[config.mk]
export PLATFORM = asap7
export DESIGN_NAME = ahb_slave_mux
export DESIGN_NICKNAME = d
export VERILOG_FILES = /design/src/rtl/ahb_slave_mux.sv
export SDC_FILE = /design/constraint.sdc
export NUM_CORES = 1
export LEC_CHECK = 0
export BUFFER_PORTS_ARGS = -buffer_cell BUFx2_ASAP7_75t_R
export CAP_MARGIN = 5
export CORE_MARGIN = 2.5
export CORE_UTILIZATION = 30
export CORNER = BC
export DETAILED_ROUTE_END_ITERATION = 8
export PLACE_DENSITY = 0.86
export SYNTH_ARGS = -nofsm -noshare
export SYNTH_HDL_FRONTEND = slang
export SYNTH_SLANG_ARGS = --single-unit
[constraint.sdc]
# times in ps, capacitances in fF
create_clock -name HCLK -period 205 [get_ports HCLK]
set_clock_uncertainty 15 [all_clocks]
set_input_delay 51.25 -clock HCLK [delete_from_list [all_inputs] [get_ports HCLK]]
set_output_delay 51.25 -clock HCLK [all_outputs]
set_load 5 [all_outputs]
[src/rtl/ahb_slave_mux.sv]
// AHB slave-side response mux with a built-in default slave for unmapped transfers.
// Define AHB_MUX_ERR_COUNT_EN to add the saturating ERR_COUNT port.
module ahb_slave_mux #(
  parameter int DATA_WIDTH   = 32,
  parameter int NO_OF_SLAVES = 2
) (
  input  logic                               HCLK,
  input  logic                               HRESET,
  input  logic [NO_OF_SLAVES-1:0]            HSEL,
  input  logic [1:0]                         HTRANS,
  input  logic [NO_OF_SLAVES*DATA_WIDTH-1:0] HRDATA_S,
  input  logic [NO_OF_SLAVES-1:0]            HREADYOUT_S,
  input  logic [NO_OF_SLAVES-1:0]            HRESP_S,
  output logic [DATA_WIDTH-1:0]              HRDATA,
  output logic                               HREADY,
  output logic                               HRESP
`ifdef AHB_MUX_ERR_COUNT_EN
  ,
  output logic [7:0]                         ERR_COUNT
`endif
);

  typedef enum logic [1:0] {
    ST_IDLE = 2'd0,
    ST_ERR1 = 2'd1,
    ST_ERR2 = 2'd2
  } dflt_state_e;

  dflt_state_e               state_q, state_d;
  logic [NO_OF_SLAVES-1:0]   sel_q, sel_d;
  logic [NO_OF_SLAVES-1:0]   hsel_low;
  logic [DATA_WIDTH-1:0]     rdata_mux;
  logic                      ready_mux, resp_mux;
  logic                      dflt_ready, dflt_resp;
  logic                      sel_any, hready, trans_active, err_start;

  // Lowest-index set bit wins if the decoder ever asserts more than one select.
  // NOTE: every always_comb output gets a default first so no path leaves a latch.
  always_comb begin
    hsel_low = '0;
    for (int i = NO_OF_SLAVES - 1; i >= 0; i--) begin
      if (HSEL[i]) begin
        hsel_low    = '0;
        hsel_low[i] = 1'b1;
      end
    end
  end

  always_comb begin
    rdata_mux = '0;
    ready_mux = 1'b1;
    resp_mux  = 1'b0;
    for (int i = 0; i < NO_OF_SLAVES; i++) begin
      if (sel_q[i]) begin
        rdata_mux = HRDATA_S[i*DATA_WIDTH +: DATA_WIDTH];
        ready_mux = HREADYOUT_S[i];
        resp_mux  = HRESP_S[i];
      end
    end
  end

  always_comb begin
    dflt_ready = 1'b1;
    dflt_resp  = 1'b0;
    case (state_q)
      ST_ERR1: begin dflt_ready = 1'b0; dflt_resp = 1'b1; end
      ST_ERR2: begin dflt_ready = 1'b1; dflt_resp = 1'b1; end
      default: ;
    endcase
  end

  assign sel_any = |sel_q;
  assign hready  = sel_any ? ready_mux : dflt_ready;
  assign HREADY  = hready;
  assign HRESP   = sel_any ? resp_mux  : dflt_resp;
  assign HRDATA  = sel_any ? rdata_mux : '0;

  assign trans_active = (HTRANS == 2'b10) || (HTRANS == 2'b11);
  assign err_start    = hready && (HSEL == '0) && trans_active;

  always_comb begin
    sel_d   = hready ? hsel_low : sel_q;
    state_d = state_q;
    case (state_q)
      ST_IDLE: if (err_start) state_d = ST_ERR1;
      ST_ERR1: state_d = ST_ERR2;
      ST_ERR2: state_d = err_start ? ST_ERR1 : ST_IDLE;
      default: state_d = ST_IDLE;
    endcase
  end

  // NOTE: sequential state uses non-blocking assignments so all flops update together.
  always_ff @(posedge HCLK or posedge HRESET) begin
    if (HRESET) begin
      state_q <= ST_IDLE;
      sel_q   <= '0;
    end else begin
      state_q <= state_d;
      sel_q   <= sel_d;
    end
  end

`ifdef AHB_MUX_ERR_COUNT_EN
  logic [7:0] err_cnt_q, err_cnt_d;

  always_comb begin
    err_cnt_d = err_cnt_q;
    if (err_start && (err_cnt_q != 8'hFF)) err_cnt_d = err_cnt_q + 8'd1;
  end

  always_ff @(posedge HCLK or posedge HRESET) begin
    if (HRESET) err_cnt_q <= 8'd0;
    else        err_cnt_q <= err_cnt_d;
  end

  assign ERR_COUNT = err_cnt_q;
`endif

endmodule

# Word level (Yosys, flattened, before mapping)
# Cells that the tools add are included.
[totals]
out_inout_bits = 34
inputBits = 74
word_cells = 30
register_bits = 4
[op_classes]
mux = 16
reduce_logical = 7
n_eq_ne = 5
[op_table]
columns = ["cell", "count"]
rows = [
  ["32-bit 2-to-1 mux", 3],
  ["1-bit 2-to-1 mux", 9],
  ["2-bit equality test, second input constant", 3],
  ["2-bit 2-to-1 mux", 3],
  ["2-bit one-hot mux with 3 select lines", 1],
  ["2-bit logical NOT", 2],
  ["2-bit OR reduction", 2],
  ["2-bit by 1-bit equality test with 1-bit output, second input constant", 1],
  ["1-bit logical AND", 2],
  ["2-bit inequality test, second input constant", 1],
  ["1-bit logical OR", 1],
]

# Longest topological paths before layout
[depth]
depth_word = 7
mapped_depth = 4
ltp_nobuf = 3

# Worst setup path after synthesis
# Ideal clock, no wire load.
[synth_timing]
kind = "register to output"
startpoint = "register sel_q[0]"
endpoint = "output port HRDATA[10]"
n_path_buf = 1
arrival_time_ps = 127.1
stages_incl_launch_ff = 5
required_ps = 138.8
path_slack_ps = 11.7
cell_sequence = "DFFASRHQNx1 INVx4 AND2x4 BUFx6f AO22x2"
[synth_via]
elab_chain_len = 3
elab_cells_between_ends = 4
cone_classes = "mux: 3; reduce/logical: 1"
[synth_rtl]
columns = ["element", "line", "rtl"]
rows = [
  ["from (decl)", "30", "logic [NO_OF_SLAVES-1:0] sel_q, sel_d;"],
  ["from (signal assigned)", "99", "sel_q <= sel_d;"],
  ["32-bit 2-to-1 mux (2 in a row)", "54", "if (sel_q[i]) begin"],
  ["32-bit 2-to-1 mux *", "76", "assign HRDATA = sel_any ? rdata_mux : '0;"],
  ["to (decl)", "14", "output logic [DATA_WIDTH-1:0] HRDATA,"],
]
# Mark *: on every way between the ends. The rest lies on a longest branch, timed or not.

# Worst setup path in the final report
[layout_timing]
startpoint = "register sel_q[0]"
endpoint = "output port HREADY"
[layout_via]
elab_chain_len = 3
elab_cells_between_ends = 4
cone_classes = "mux: 3; reduce/logical: 1"
[layout_rtl]
columns = ["element", "line", "rtl"]
rows = [
  ["1-bit 2-to-1 mux (2 in a row)", "54", ""],
  ["1-bit 2-to-1 mux *", "73", "assign hready = sel_any ? ready_mux : dflt_ready;"],
  ["to (decl)", "15", "output logic HREADY,"],
]
# Marks and branches as above.

==> impl_results.md <==
- Final WS setup: -17.3 ps
- Crit start category: flip-flop
- Mapped Area: just under 10 µm²
- P&R area growth vs syn: 128%
- Max-cap violation count: 0
- Fillers: between 100 and 150
- Total Routing Usage GR: 6.18%
- Min Tclk post-route: 222 ps
- Fmax: around 4500 MHz
- Synth unique cells: 23
- Wl on M2: 171 µm
- CORE AREA: 30.3 µm²
- Htree depth: 1
- Actual slew at the worst max-slew pin: 40.8 ps
- Area of the multi-input gates: 7.22 µm²
- Routed M3 length: about 200 µm
- Final period utilization: 108%
- R2r endpoint: sel_q[0]
- Worst path required time: 139 ps
- Deepest clock path buffer count: 2
- CP max-delay cell: DFFASRHQNx1
- WL M4: 98 µm
- Sequential area share after synthesis: about 16%
- Area contributors post-synth: AO22x2 (45%), DFFASRHQNx1 (16%), BUFx6f (6.0%), OA21x2 (4.2%), AO22x1 (4.0%)
- Vias in the first global route: ~1500
- Routed Antenna Nets: 0
- Post-synth top flop: DFFASRHQNx1
- Worst-Skew Late Latency: 25 ps
- Avg Cell Area, Syn: 0.134 µm²
- Chip width: 10.7 µm
- Critical Path End Type: output port
- Final hold vios: 0
- CTS buffer count: 3
- Most common cell in the synthesized netlist: AO22x2
- Switching Power: 198 µW
- GR Overflow Total: 0
- Setup-failing EPs final: 34
- Max FO, Critical Path: 4
- FFs w/ async S/R, synth: 100%
- Max-slew violation count: 0
- Cells after Synth: 73
- CTS sink count: 4
- Status: finished with violations
- Root Buffer: BUFx2
- Crit path buf inv count: 3
- Min-delay worst type: input port to async pin
- Worst-path clk slew: 7 ps
- Logic pwr share: 86.9%
- Most common cell on crit path: BUFx6f
- Die Span Y: 10.7 µm
- CP Data Arrival Time: roughly 160 ps
- Largest area contributor in the netlist: AO22x2
- Sequential Power Share: 6.5%
- Fin nets: 269
- Starting Density: 32.2%
- Critical-path cell list: INVx4, BUFx6f, OA31x2, OR2x2, BUFx6f
- Leak: 13.5 nW
- Drt via density: 5.95
- Drt drc: 0
- Hold Slack: 13.4 ps
- Crit path kind: flip-flop to output port
- FP Rows: 20
- RSZ-0062 raised after global routing: true
- Yosys top cell area share: 44.8%
- Synth top cells by count: AO22x2 (30), INVx1 (5), BUFx6f (4), DFFASRHQNx1 (4), OA21x2 (4)
- Final wirelength: 606 µm
- IO Port Bufs: 106
- Reg2reg setup slack: 43 ps
- Post-route setup TNS: -421 ps
- Switching part of the total: between 40% and 50%
- # diodes: 0
- TritonCTS clock tree: done
- Router iterations before antenna repair: 3
- Register Area: 1.52 µm²
- Max-slew headroom: between 80 and 90%
- Crit Reg-Reg Startpoint: sel_q[0]
- DR WL/cell: around 2.6 µm
- GPL Wtd Cong: 0.543
- First-pass GRT wire length: 860 µm
- Initial DRC count: 33
- Synth warn: 1
- Die ar.: 115 µm²
- Largest net degree at the start of global routing: 17
- PD cells: 20900 nW/µm²
- Reg2Reg Depth: 5
- Number of I/O pins: 108
- Cell Int Power: about 270 µW
- Yosys reg bits: 4
- Clock share of power: 6.6%
- Failing checks: setup timing
- CTS hold repair buffers: 0
- Share of layout cells above drive strength 1: 86.0%
- DP Wirelength: 522 µm
- CP top delay family: flip-flops
- Vias: 1386
- Crit-path max cell delay: 54 ps
- VDD IR max: 0.0105 V
==> registers in the layout, indices dropped and copies added (netlist names) <==
register	cells
sel_q	2
state_q	2
==> layer usage <==
layer | vias up | share of wire [%] | GRT usage, %
M3 | 139 | 33 | 9.83
M6 | 0 | 0 | 0
M4 | 67 | 16 | 4.68
M5 | 0 | 22 | 7.40
M1 | 525 | - | -
M2 | 655 | 28 | 9.44
M7 | - | 0 | 0
==> cells in the final DEF (no fill, tap or decap) <==
cell,n
INVx3,1
OA21x2,4
XOR2x1,1
AND2x2,1
AND2x6,1
BUFx6f,37
TIEHIx1,4
AO22x1,3
NOR2x1,2
DFFASRHQNx1,4
AO21x1,2
AND4x1,1
AND3x1,1
BUFx2,75
INVx4,1
OR2x2,1
INVx1,5
AND2x4,1
OA31x2,1
OA33x2,1
NAND2x1,1
OA211x2,1
OR3x1,3
BUFx3,11
AO22x2,30
==> how the worst max path moves through the flow <==
stage	from	end	cells past startpoint
3_5_place_dp	sel_q[0]	HRDATA[14]	4
2_1_floorplan	sel_q[0]	HRDATA[10]	4
3_3_place_gp	sel_q[0]	HRDATA[5]	4
4_1_cts	sel_q[0]	HREADY	5
5_1_grt	sel_q[0]	HREADY	5
6_report	sel_q[0]	HREADY	5
==> layout make-up <==
cell class,count,share of cell area [%]
clock buffer,3,0.982
inverter,7,1.70
sequential,4,6.81
timing repair buffer,120,52.1
tie,4,0.785
tap,40,5.24
multi-input combinational,55,32.4
==> worst register-to-register path, stage delays in order, from the launching register on <==
cell         delay, ps
DFFASRHQNx1         54
BUFx3               22
BUFx3               14
NOR2x1               7
OA33x2              18
AND3x1              18
==> what timing repair did <==
action                                  in CTS  in global routing
resized for setup                          107                  1
hold endpoints to repair                     0                  0
pin swaps                                    3                  1
setup buffers                                5                  0
endpoints found under the setup margin      34                 34
cloned                                       3                  0
==> cell families after synthesis <==
family,synth area share [%]
xor+xnor,1.79
buf+inv,11.9
flops,15.5
other cells,0.448
simple gates,10.6
compound gates,59.7
==> power groups by stage <==
| stage | clock, mW | sequential [mW] | combinational (mW) |
|---|---|---|---|
| 3_3_place_gp | 0 | 0.0327 | 0.297 |
| 2_1_floorplan | 0 | 0.0330 | 0.204 |
| 5_1_grt | 0.0323 | 0.0304 | 0.417 |
| 4_1_cts | 0.0303 | 0.0301 | 0.405 |
| 6_report | 0.0307 | 0.0300 | 0.404 |
| 3_5_place_dp | 0 | 0.0330 | 0.300 |
==> per-stage QoR <==
step                instance area (µm²)  std cells  power (mW)  util (%)  worst slack (ps)
floorplan                          9.90         76       0.237         -              11.7
global placement                   18.7        222       0.330      61.5            -0.890
detailed placement                 18.7        222       0.333      61.5             -2.10
CTS                                22.2        233       0.466      73.4             -16.9
global route                       22.3        233       0.479      73.5             -21.8
finish                             22.3        233       0.465      73.5             -17.3
Note: power is estimated with default switching activity, not from simulation.
